File: src/rtl/uart_tx_pkg.sv
// uart_tx_pkg: shared UART definitions (also intended for uart_rx).
//   UART_DATA_BITS       - data bits per frame
//   UART_CLK_PER_BIT_DEF - default clk cycles per bit period
//   uart_state_e         - FSM state encodings (IDLE, START, DATA, PARITY, STOP)
package uart_tx_pkg;

  localparam int UART_DATA_BITS       = 8;
  localparam int UART_CLK_PER_BIT_DEF = 100;

  typedef enum logic [2:0] {
    UART_IDLE   = 3'd0,
    UART_START  = 3'd1,
    UART_DATA   = 3'd2,
    UART_PARITY = 3'd3,
    UART_STOP   = 3'd4
  } uart_state_e;

endpackage

File: src/rtl/uart_baud_cnt.sv
// uart_baud_cnt: bit-period counter, counts 0..CLK_PER_BIT-1 and wraps.
//   clk   in  clock
//   rst   in  synchronous active-high reset
//   clear in  hold the count at 0 (line idle)
//   tick  out high on the last cycle of a bit period (count == CLK_PER_BIT-1)
module uart_baud_cnt #(
  parameter int CLK_PER_BIT = 100
) (
  input  logic clk,
  input  logic rst,
  input  logic clear,
  output logic tick
);

  localparam int CW = (CLK_PER_BIT > 1) ? $clog2(CLK_PER_BIT) : 1;

  logic [CW-1:0] clk_cnt;

  assign tick = (clk_cnt == CW'(CLK_PER_BIT - 1));

  always_ff @(posedge clk) begin
    if (rst || clear)  clk_cnt <= '0;
    else if (tick)     clk_cnt <= '0;
    else               clk_cnt <= clk_cnt + CW'(1);
  end

endmodule

File: src/rtl/uart_tx.sv
// uart_tx: 8N1 UART transmitter with a one-byte holding register.
// Frames go back-to-back with no idle gap while the holding register is full.
//   clk         in  clock, rising edge
//   rst         in  synchronous active-high reset (aborts any frame, drops queued byte)
//   in_valid    in  byte on in_data offered
//   in_data     in  byte to send
//   in_ready    out holding register empty (registered)
//   serial_line out TX line, idle high, driven from a flop
//   busy        out frame on the line
//   done        out one-cycle pulse on the last cycle of each stop bit
// Config macro: UART_TX_PARITY_EN adds an even-parity bit between data and stop.
module uart_tx
  import uart_tx_pkg::*;
#(
  parameter int CLK_PER_BIT = UART_CLK_PER_BIT_DEF
) (
  input  logic       clk,
  input  logic       rst,
  input  logic       in_valid,
  input  logic [7:0] in_data,
  output logic       in_ready,
  output logic       serial_line,
  output logic       busy,
  output logic       done
);

  uart_state_e state_q, state_d;
  logic [UART_DATA_BITS-1:0] shift_q, shift_d;
  logic [UART_DATA_BITS-1:0] hold_q;
  logic [2:0] bit_idx_q, bit_idx_d;
  logic       hold_full_q, hold_full_d;
  logic       tick, load, accept, line_d;
`ifdef UART_TX_PARITY_EN
  logic       par_q;
`endif

  uart_baud_cnt #(.CLK_PER_BIT(CLK_PER_BIT)) u_baud (
    .clk   (clk),
    .rst   (rst),
    .clear (state_q == UART_IDLE),
    .tick  (tick)
  );

  assign accept = in_valid && in_ready;
  assign busy   = (state_q != UART_IDLE);

  always_comb begin
    state_d   = state_q;
    shift_d   = shift_q;
    bit_idx_d = bit_idx_q;
    load      = 1'b0;
    done      = 1'b0;
    case (state_q)
      UART_IDLE:
        if (hold_full_q) begin
          load    = 1'b1;
          state_d = UART_START;
        end
      UART_START:
        if (tick) begin
          state_d   = UART_DATA;
          bit_idx_d = 3'd0;
        end
      UART_DATA:
        if (tick) begin
          shift_d   = shift_q >> 1;
          bit_idx_d = bit_idx_q + 3'd1;
          if (bit_idx_q == 3'd7) begin
`ifdef UART_TX_PARITY_EN
            state_d = UART_PARITY;
`else
            state_d = UART_STOP;
`endif
          end
        end
`ifdef UART_TX_PARITY_EN
      UART_PARITY:
        if (tick) state_d = UART_STOP;
`endif
      UART_STOP:
        if (tick) begin
          done = 1'b1;
          // A queued byte starts its frame on the very next cycle.
          if (hold_full_q) begin
            load    = 1'b1;
            state_d = UART_START;
          end else begin
            state_d = UART_IDLE;
          end
        end
      default: state_d = UART_IDLE;
    endcase
    if (load) shift_d = hold_q;

    hold_full_d = accept | (hold_full_q & ~load);

    // Line value is computed for the next state so the flop output lines up
    // with the state change (line low on the load edge).
    case (state_d)
      UART_START:  line_d = 1'b0;
      UART_DATA:   line_d = shift_d[0];
`ifdef UART_TX_PARITY_EN
      UART_PARITY: line_d = par_q;
`endif
      default:     line_d = 1'b1;
    endcase
  end

  always_ff @(posedge clk) begin
    if (rst) begin
      state_q     <= UART_IDLE;
      shift_q     <= '0;
      bit_idx_q   <= '0;
      hold_full_q <= 1'b0;
      in_ready    <= 1'b1;
      serial_line <= 1'b1;
    end else begin
      state_q     <= state_d;
      shift_q     <= shift_d;
      bit_idx_q   <= bit_idx_d;
      hold_full_q <= hold_full_d;
      in_ready    <= ~hold_full_d;
      serial_line <= line_d;
    end
  end

  // Data registers need no reset; hold_full_q qualifies their contents.
  always_ff @(posedge clk) begin
    if (accept) hold_q <= in_data;
  end

`ifdef UART_TX_PARITY_EN
  always_ff @(posedge clk) begin
    if (rst)       par_q <= 1'b0;
    else if (load) par_q <= ^hold_q;
  end
`endif

endmodule

File: config.mk
export PLATFORM = ihp-sg13g2
export DESIGN_NAME = uart_tx
export DESIGN_NICKNAME = d
export VERILOG_FILES = /design/src/rtl/uart_tx_pkg.sv /design/src/rtl/uart_baud_cnt.sv /design/src/rtl/uart_tx.sv
export SDC_FILE = /design/constraint.sdc
export NUM_CORES = 1
export LEC_CHECK = 0
export ABC_CLOCK_PERIOD_IN_PS = 2000
export BUFFER_PORTS_ARGS = -buffer_cell sg13g2_buf_2
export CAP_MARGIN = 20
export CORE_MARGIN = 20
export CORE_UTILIZATION = 60
export DETAILED_ROUTE_END_ITERATION = 16
export PLACE_DENSITY = 0.88
export SYNTH_ARGS = -nofsm -noshare
export SYNTH_HDL_FRONTEND = slang
export SYNTH_SLANG_ARGS = --single-unit
File: constraint.sdc
create_clock -name clk -period 2 [get_ports clk]
set_input_delay 0.3 -clock clk [delete_from_list [all_inputs] [get_ports clk]]
set_output_delay 0.3 -clock clk [all_outputs]
set_load 0.05 [all_outputs]
==> results of run 1 <==
==> stage by stage <==
stage,utilization (%),setup slack [ns],instances
floorplan,-,0.809,173
global placement,70.7,0.756,185
detailed placement,70.7,0.659,185
CTS,72.6,0.471,194
global route,72.6,0.362,194
finish,72.6,0.464,194
==> cells by family after synthesis <==
logic type,count (synthesis)
multiplexers,9
AO/OA/AOI/OAI,25
AND/OR/NAND/NOR,56
buffers and inverters,11
other,1
XOR/XNOR,8
flip-flops,32
==> sequential cells by signal, indices dropped and copies added (netlist names) <==
| register | flops |
|---|---|
| shift_q | 8 |
| hold_q | 8 |
| u_baud.clk_cnt | 7 |
| in_ready | 1 |
| hold_full_q | 1 |
| bit_idx_q | 3 |
| serial_line | 1 |
| state_q | 3 |
==> power by group through the flow <==
stage / sequential [mW] / combinational [mW] / clock (mW)
floorplan: 0.928 / 0.0529 / 0
detailed placement: 0.930 / 0.0731 / 0
global placement: 0.928 / 0.0703 / 0
finish: 0.918 / 0.0741 / 0.219
global route: 0.919 / 0.0823 / 0.251
CTS: 0.918 / 0.0735 / 0.225
==> cell usage in the layout (no fill, tap or decap), types with 3 or more instances in the layout <==
cell type,netlist,routed
a21oi_1,14,14
a22oi_1,6,6
buf_1,4,4
buf_2,1,23
dfrbpq_1,32,32
inv_1,5,5
mux2_1,9,9
nand2_1,12,12
nand2b_1,3,3
nand3_1,5,5
nand3b_1,3,3
nor2_1,11,11
nor3_1,6,6
tiehi,1,32
xnor2_1,4,4
xor2_1,4,4
==> routing by layer <==
metal   up-vias  GRT usage [%]  part of all wire (%)
Metal1      590              -                     -
Metal2      457           15.8                    57
Metal3       34           7.77                    40
Metal4        2              0                   3.4
Metal5        -              0                  0.37
==> layout make-up <==
class | count | area (um^2)
clock buffers | 9 | 81.6
fillers | 197 | 1180
inverters | 5 | 27.2
multi-input cells | 98 | 1070
flip-flops and latches | 32 | 1570
tie cells | 32 | 232
repair buffers | 18 | 156
==> how the worst min path moves through the flow <==
stage,start,slack (ns),cells past startpoint,end
global placement,shift_q[2],0.29,2,shift_q[2]
CTS,rst,0.24,2,shift_q[1]
detailed placement,shift_q[1],0.29,2,shift_q[1]
global route,rst,0.22,2,shift_q[1]
floorplan,hold_q[7],0.27,2,shift_q[7]
finish,rst,0.24,2,shift_q[1]
==> impl_metrics.py, run 1 <==
metrics = {
    "drt": {
        "metal3_length_um": 1620,
        "vias_per_cell": 5.58,
        "metal2_length_um": 2320,
        "routedWlPerCell_um": 21.1,
        "antenna_left": 0,
        "routed-wl-metal4_um": 138,
        "first_pass_iters": 4,
        "drt_wl_total_um": 4090,
        "drc_errors": 0,
        "via_count": 1083,
        "drt_iter0_drc": 104,
    },
    "die": {
        "num_tap_cells": 0,
        "start_util_pct": 63.3,
        "rows": 17,
        "io_pins": 15,
        "die_w_um": 107,
        "die_h_um": 107,
        "core_um2": 4320,
        "die-area_um2": 11600,
    },
    "final_layout": {
        "n_antenna_cell": 0,
        "drive_gt1_share_pct": 15.5,
        "nets": 207,
        "area_growth_pct": 14.7,
        "fin_area_um2": 3130,
    },
    "yosys": {
        "synth-seq-cells": 32,
        "synth_comb_area_leader": "simple AND/OR/NAND/NOR gates",
        "synth.distinct_cells": 32,
        "synthMuxAreaShare_pct": 5.98,
        "ys_top_cells_by_area": "dfrbpq_1, mux2_1, a21oi_1",
        "ys_seq_area_share_pct": 57.4,
        "avgSynthCellArea_um2": 19.2,
        "synth_common_cells": "dfrbpq_1, a21oi_1, nand2_1",
        "yosysMostFrequentCell": "dfrbpq_1",
        "synth_ff_type": "dfrbpq_1",
        "synthXorXnorAreaFrac_pct": 4.25,
        "synth_top_area_share_pct": 57.4,
        "yosys.area.top_type": "dfrbpq_1",
        "synthCells": 142,
        "synth_compound_area_share_pct": 9.16,
        "synth.cell_area_um2": 2730,
        "synth_simple_gate_area_share_pct": 19.7,
        "synth_warnings": 1,
    },
    "run_status": {
        "status": "finished clean",
    },
    "clock_tree": {
        "cts_resized": 0,
        "cts_setup_buffers": 0,
        "cts_made_buffers": 9,
        "htreeDepth": 3,
        "cts_hold_buf": 0,
        "clk_latency_ns": 0.24,
        "cts_max_path_buffers": 2,
        "cts-root-buf": "buf_2",
        "clk_pin_slew_ns": 0.05,
        "cts_tree": "built",
        "cts.sinks": 32,
    },
    "sta": {
        "skew_ns": 0.00943,
        "fin_crit_sh_pct": 76.8,
        "finalMaxSlewViolations": 0,
        "hold_viol_final": 0,
        "fmax_mhz": 651,
        "fin_setup_tns_ns": 0,
        "rsz0062_at_grt": "no",
        "fanout_violations": 0,
        "slew_headroom_pct": 87.0,
        "hold_ws_ns": 0.242,
        "worst_slew_pin_slew_ns": 0.327,
        "timing.final.crit_period_ns": 1.54,
        "setup_violations": 0,
    },
    "power": {
        "seq_power_share_pct": 75.8,
        "combPwrFrac_pct": 6.1,
        "pwr-share-clk_pct": 18.1,
        "peakVddDrop_mv": 2.85,
        "total_power_mw": 1.21,
        "p_sw_share_pct": 15.5,
        "p_leak_nw": 87.6,
        "p_sw_mw": 0.187,
        "internal_power_mw": 1.02,
        "powerDensity_nw_per_um2": 386,
    },
    "setup_path": {
        "critPathLaunch": "u_baud.clk_cnt[0]",
        "r2r_slack_ns": 0.63,
        "worst-path-buf-inv": 1,
        "endpoint_kind": "primary output",
        "critPathTopFamily": "simple AND/OR/NAND/NOR gates",
        "slowest_delay_ns": 0.29,
        "worstPathCellList": "nand3_1 > nor4_2 > and2_1 > buf_2",
        "arrival_ns": 1.24,
        "worstPathRequired_ns": 1.70,
        "slowest_stage": "nor4_2",
        "startpoint_type": "flop",
        "reg2reg_from": "u_baud.clk_cnt[0]",
        "critPathKind": "flop to primary output",
        "r2r-end": "shift_q[5]",
        "crit_path_max_fanout": 8,
        "cp_num_cells": 4,
        "rr_worst_depth": 6,
        "cp-endpoint": "done",
    },
    "placed_design": {
        "portBuffers": 14,
        "placed_area_um2": 3050,
        "gp_routability_congestion": 0.488,
        "dp_hpwl_um": 3180,
    },
    "global_route": {
        "grt_usage_pct": 5.63,
        "grt_pass1_vias": 1118,
        "grt_pass1_wl_um": 6760,
        "antenna_found_initial": 0,
        "grt_max_degree": 9,
        "grt_overflow": 0,
    },
    "min_path": {
        "hp-class": "input pin to flop",
    },
    "run": {
        "maxCapViolCount": 0,
    },
}
Power figures use the tool's default switching activity.
==> inputs of run 2 (changes only) <==
--- a/config.mk
+++ b/config.mk
@@ -5,13 +5,13 @@
 export SDC_FILE = /design/constraint.sdc
 export NUM_CORES = 1
 export LEC_CHECK = 0
-export ABC_CLOCK_PERIOD_IN_PS = 2000
+export ABC_CLOCK_PERIOD_IN_PS = 1500
 export BUFFER_PORTS_ARGS = -buffer_cell sg13g2_buf_2
 export CAP_MARGIN = 20
 export CORE_MARGIN = 20
-export CORE_UTILIZATION = 60
+export CORE_UTILIZATION = 57
 export DETAILED_ROUTE_END_ITERATION = 16
-export PLACE_DENSITY = 0.88
+export PLACE_DENSITY = 0.84
 export SYNTH_ARGS = -nofsm -noshare
 export SYNTH_HDL_FRONTEND = slang
 export SYNTH_SLANG_ARGS = --single-unit
==> constraint.sdc (replaced) <==
create_clock -name clk -period 1.5 [get_ports clk]
set_input_delay 0.225 -clock clk [delete_from_list [all_inputs] [get_ports clk]]
set_output_delay 0.225 -clock clk [all_outputs]
set_load 0.05 [all_outputs]
==> impl_metrics.py, run 2 (synthesis results as in run 1) <==
metrics = {
    "setup_path": {
        "r2r_slack_ns": 0.30,
        "r2r-end": "shift_q[5]",
        "critPathKind": "flop to primary output",
        "reg2reg_from": "state_q[1]",
        "slowest_stage": "dfrbpq_1",
        "crit_path_max_fanout": 7,
        "startpoint_type": "flop",
        "rr_worst_depth": 6,
        "endpoint_kind": "primary output",
        "worstPathRequired_ns": 1.27,
        "critPathMostFrequentCell": "buf_2",
        "arrival_ns": 1.11,
        "worstPathCellList": "nand3_1 > nor4_2 > buf_2 > and2_1 > buf_2",
        "slowest_delay_ns": 0.23,
    },
    "drt": {
        "vias_per_cell": 5.64,
        "drt_wl_total_um": 3980,
        "routedWlPerCell_um": 20.4,
        "drt_iter0_drc": 92,
        "via_count": 1100,
        "drc_errors": 0,
        "first_pass_iters": 4,
        "antenna_left": 0,
    },
    "power": {
        "peakVddDrop_mv": 3.90,
        "p_leak_nw": 94.2,
        "total_power_mw": 1.62,
        "powerDensity_nw_per_um2": 515,
    },
    "clock_tree": {
        "cts_resized": 0,
        "cts_setup_buffers": 0,
        "cts-root-buf": "buf_2",
        "cts_tree": "built",
        "cts.sinks": 32,
        "clk_pin_slew_ns": 0.05,
        "cts_hold_buf": 0,
        "cts_made_buffers": 9,
        "cts_max_path_buffers": 2,
        "htreeDepth": 3,
        "clk_latency_ns": 0.23,
    },
    "min_path": {
        "hold_depth": 2,
        "worstHoldStart": "rst",
        "hp-class": "input pin to flop",
        "hold_path_end": "hold_full_q",
    },
    "sta": {
        "worst_slew_pin_slew_ns": 0.281,
        "slew_headroom_pct": 88.8,
        "fanout_violations": 0,
        "fin_setup_tns_ns": 0,
        "setup_violations": 0,
        "fmax_mhz": 749,
        "hold_ws_ns": 0.160,
        "finalMaxSlewViolations": 0,
        "skew_ns": 0.00425,
        "hold_viol_final": 0,
        "rsz0062_at_grt": "no",
        "fin_crit_sh_pct": 89.0,
        "fin_ws_ns": 0.164,
        "timing.final.crit_period_ns": 1.34,
    },
    "global_route": {
        "use_metal4_pct": 0,
        "top_usage_layer": "Metal2",
        "grt_pass1_wl_um": 6780,
        "use_metal3_pct": 7.29,
        "grt_pass1_vias": 1154,
        "grt_use_metal2_pct": 14.1,
        "grt_overflow": 0,
        "grt_usage_pct": 5.13,
        "antenna_found_initial": 0,
        "grt_max_degree": 9,
    },
    "die": {
        "die_w_um": 109,
        "rows": 17,
        "core_um2": 4410,
        "num_tap_cells": 0,
        "die-area_um2": 11900,
        "io_pins": 15,
        "start_util_pct": 61.9,
        "die_h_um": 109,
    },
    "final_layout": {
        "n_antenna_cell": 0,
        "most-common-layout-cells": "dfrbpq_1, tiehi, buf_2, a21oi_1, nand2_1",
        "area_growth_pct": 15.0,
        "nFillCells": 198,
        "top_regs": "hold_q x8, shift_q x8, u_baud.clk_cnt x7",
        "fin_util_pct": 71.2,
        "final_cells": 195,
        "nets": 208,
        "fin_area_um2": 3140,
        "drive_gt1_share_pct": 15.9,
    },
    "placed_design": {
        "gp_routability_congestion": 0.488,
        "dp_hpwl_um": 3100,
        "placed_area_um2": 3060,
        "pre_cts_slack_ns": 0.324,
        "portBuffers": 14,
        "place_inst": 186,
    },
    "run": {
        "maxCapViolCount": 0,
    },
    "run_status": {
        "status": "finished clean",
    },
}
-- run 2: cell types whose count changed in the layout (fill, tap and decap cells not counted), sizes merged --
| cell | change |
|---|---|
| buf | +1 |
-- run 2: power breakdown --
part / switching, mW / total [mW] / internal [mW]
registers: 0.0195 / 1.22 / 1.20
clock network: 0.179 / 0.297 / 0.117
logic: 0.0550 / 0.0989 / 0.0439
-- run 2: metal layers --
layer | wire, um | part of all wire [%] | up-vias
Metal5 | 0 | 0 | -
Metal4 | 139 | 3.5 | 0
Metal3 | 1600 | 40 | 19
Metal2 | 2250 | 56 | 488
Metal1 | - | - | 593
-- run 2: final cells by class --
type	count	area [um^2]	area share, %
Multi-Input combinational cell	98	1070	34.0
Sequential cell	32	1570	49.9
Inverter	5	27.2	0.866
Timing Repair Buffer	19	165	5.25
Clock buffer	9	81.6	2.60
Tie cell	32	232	7.39
-- run 2: how the worst max path moves through the flow --
stage	startpoint	end	slack (ns)
detailed placement	state_q[1]	shift_q[5]	0.32
global route	u_baud.clk_cnt[0]	done	0.03
global placement	u_baud.clk_cnt[0]	serial_line	0.39
finish	u_baud.clk_cnt[0]	done	0.16
floorplan	u_baud.clk_cnt[0]	in_ready	0.31
CTS	u_baud.clk_cnt[0]	done	0.11
-- run 2: critical path: cells and delay by family, from the launching register on --
| kind | cells | cell delay (ns) |
|---|---|---|
| AND/OR/NAND/NOR | 3 | 0.35 |
| buffers and inverters | 2 | 0.30 |
| flip-flops | 1 | 0.23 |
==> inputs of run 3 (changes only) <==
--- a/config.mk
+++ b/config.mk
@@ -9,9 +9,9 @@
 export BUFFER_PORTS_ARGS = -buffer_cell sg13g2_buf_2
 export CAP_MARGIN = 20
 export CORE_MARGIN = 20
-export CORE_UTILIZATION = 57
+export CORE_UTILIZATION = 25
 export DETAILED_ROUTE_END_ITERATION = 16
-export PLACE_DENSITY = 0.84
+export PLACE_DENSITY = 0.42
 export SYNTH_ARGS = -nofsm -noshare
 export SYNTH_HDL_FRONTEND = slang
 export SYNTH_SLANG_ARGS = --single-unit
==> impl_metrics.py, run 3 (synthesis results as in run 1) <==
metrics = {
    "run_status": {
        "status": "finished clean",
    },
    "drt": {
        "first_pass_iters": 4,
        "antenna_left": 0,
        "routedWlPerCell_um": 21.6,
        "drt_wl_total_um": 4220,
        "vias_per_cell": 5.39,
        "metal2_length_um": 2360,
        "routed-wl-metal4_um": 21,
        "drt_iter0_drc": 26,
        "metal3_length_um": 1830,
        "drc_errors": 0,
        "via_count": 1052,
    },
    "min_path": {
        "worstHoldStart": "rst",
        "hold_path_end": "hold_full_q",
        "hp-class": "input pin to flop",
        "hold_depth": 2,
    },
    "setup_path": {
        "endpoint_kind": "primary output",
        "startpoint_type": "flop",
        "critPathMostFrequentCell": "buf_2",
        "reg2reg_from": "u_baud.clk_cnt[0]",
        "r2r_slack_ns": 0.31,
        "slowest_stage": "dfrbpq_1",
        "r2r-end": "shift_q[0]",
        "worstPathCellList": "nand3_1 > nor4_2 > buf_2 > and2_1 > buf_2",
        "crit_path_max_fanout": 7,
        "worstPathRequired_ns": 1.27,
        "rr_worst_depth": 6,
        "slowest_delay_ns": 0.23,
        "critPathKind": "flop to primary output",
        "arrival_ns": 1.15,
    },
    "placed_design": {
        "portBuffers": 14,
        "place_inst": 186,
        "gp_routability_congestion": 0.483,
        "dp_hpwl_um": 3210,
        "placed_area_um2": 3060,
    },
    "final_layout": {
        "nFillCells": 696,
        "multi_input_area_um2": 1070,
        "area_growth_pct": 16.8,
        "fin_util_pct": 31.2,
        "drive_gt1_share_pct": 15.9,
        "register_area_um2": 1570,
        "n_antenna_cell": 0,
        "fin_area_um2": 3190,
        "most-common-layout-cells": "dfrbpq_1, tiehi, buf_2, a21oi_1, nand2_1",
        "nets": 208,
        "top_regs": "hold_q x8, shift_q x8, u_baud.clk_cnt x7",
        "final_cells": 195,
    },
    "die": {
        "start_util_pct": 26.7,
        "die-area_um2": 20900,
        "die_h_um": 145,
        "io_pins": 15,
        "die_w_um": 145,
        "rows": 26,
        "num_tap_cells": 0,
        "core_um2": 10200,
    },
    "sta": {
        "slew_headroom_pct": 88.0,
        "hold_viol_final": 0,
        "fanout_violations": 0,
        "setup_violations": 0,
        "fin_crit_sh_pct": 91.5,
        "rsz0062_at_grt": "no",
        "worst_slew_pin_slew_ns": 0.301,
        "timing.final.crit_period_ns": 1.37,
        "fin_setup_tns_ns": 0,
        "skew_ns": 0.00340,
        "finalMaxSlewViolations": 0,
        "fmax_mhz": 729,
    },
    "clock_tree": {
        "htreeDepth": 3,
        "cts.sinks": 32,
        "cts_tree": "built",
        "clk_latency_ns": 0.22,
        "cts_max_path_buffers": 2,
        "cts_made_buffers": 9,
        "clk_pin_slew_ns": 0.04,
        "cts-root-buf": "buf_4",
    },
    "global_route": {
        "grt_pass1_vias": 1155,
        "grt_overflow": 0,
        "antenna_found_initial": 0,
        "grt_usage_pct": 3.07,
        "grt_pass1_wl_um": 6920,
        "grt_max_degree": 9,
    },
    "power": {
        "peakVddDrop_mv": 2.12,
        "total_power_mw": 1.74,
        "p_leak_nw": 446,
        "powerDensity_nw_per_um2": 544,
    },
    "run": {
        "maxCapViolCount": 0,
    },
}
run 3: changes by cell type in the layout (fill, tap and decap cells not counted):
| cell | before | now |
|---|---|---|
| buf_4 | 0 | 9 |
| buf_2 | 24 | 15 |
run 3: report_power, final:
part	internal, mW	total (mW)	switching (mW)
clock	0.219	0.414	0.195
combinational	0.0439	0.0976	0.0536
sequential	1.21	1.23	0.0191
run 3: through the flow:
| stage | setup slack, ns | hold WS [ns] |
|---|---|---|
| floorplan | 0.309 | 0.273 |
| global placement | 0.312 | 0.289 |
| detailed placement | 0.278 | 0.292 |
| CTS | 0.0498 | 0.157 |
| global route | 0.0184 | 0.150 |
| finish | 0.128 | 0.161 |
run 3: cell type report:
class / count / area share (%)
multi-input combinational: 98 / 33.5
tie: 32 / 7.28
clock buffer: 9 / 4.09
timing repair buffer: 19 / 5.17
sequential: 32 / 49.1
inverter: 5 / 0.853
run 3: timing repair:
item / in CTS / in global routing
setup buffers: 0 / 0
resized for setup: 0 / 1
hold buffers: 0 / 0
setup endpoints to repair: 0 / 1
run 3: how the worst max path moves through the flow:
stage	from	to	slack (ns)	cells past startpoint
3_3_place_gp	u_baud.clk_cnt[0]	serial_line	0.31	6
2_1_floorplan	u_baud.clk_cnt[0]	in_ready	0.31	5
5_1_grt	u_baud.clk_cnt[0]	done	0.02	5
4_1_cts	u_baud.clk_cnt[0]	done	0.05	5
3_5_place_dp	u_baud.clk_cnt[0]	serial_line	0.28	6
6_report	u_baud.clk_cnt[0]	done	0.13	5
run 3: worst max-delay path: cells and delay by family, from the launching register on:
kind,cells,cell delay (ns)
flops,1,0.23
simple gates,3,0.39
buf+inv,2,0.31
run 3: layer usage:
layer   global-route usage [%]  vias up  share of wire [%]
Metal1                       -      594                  -
Metal2                    7.72      452                 56
Metal3                    4.90        6                 43
Metal4                       0        0               0.50
Metal5                       0        -                  0
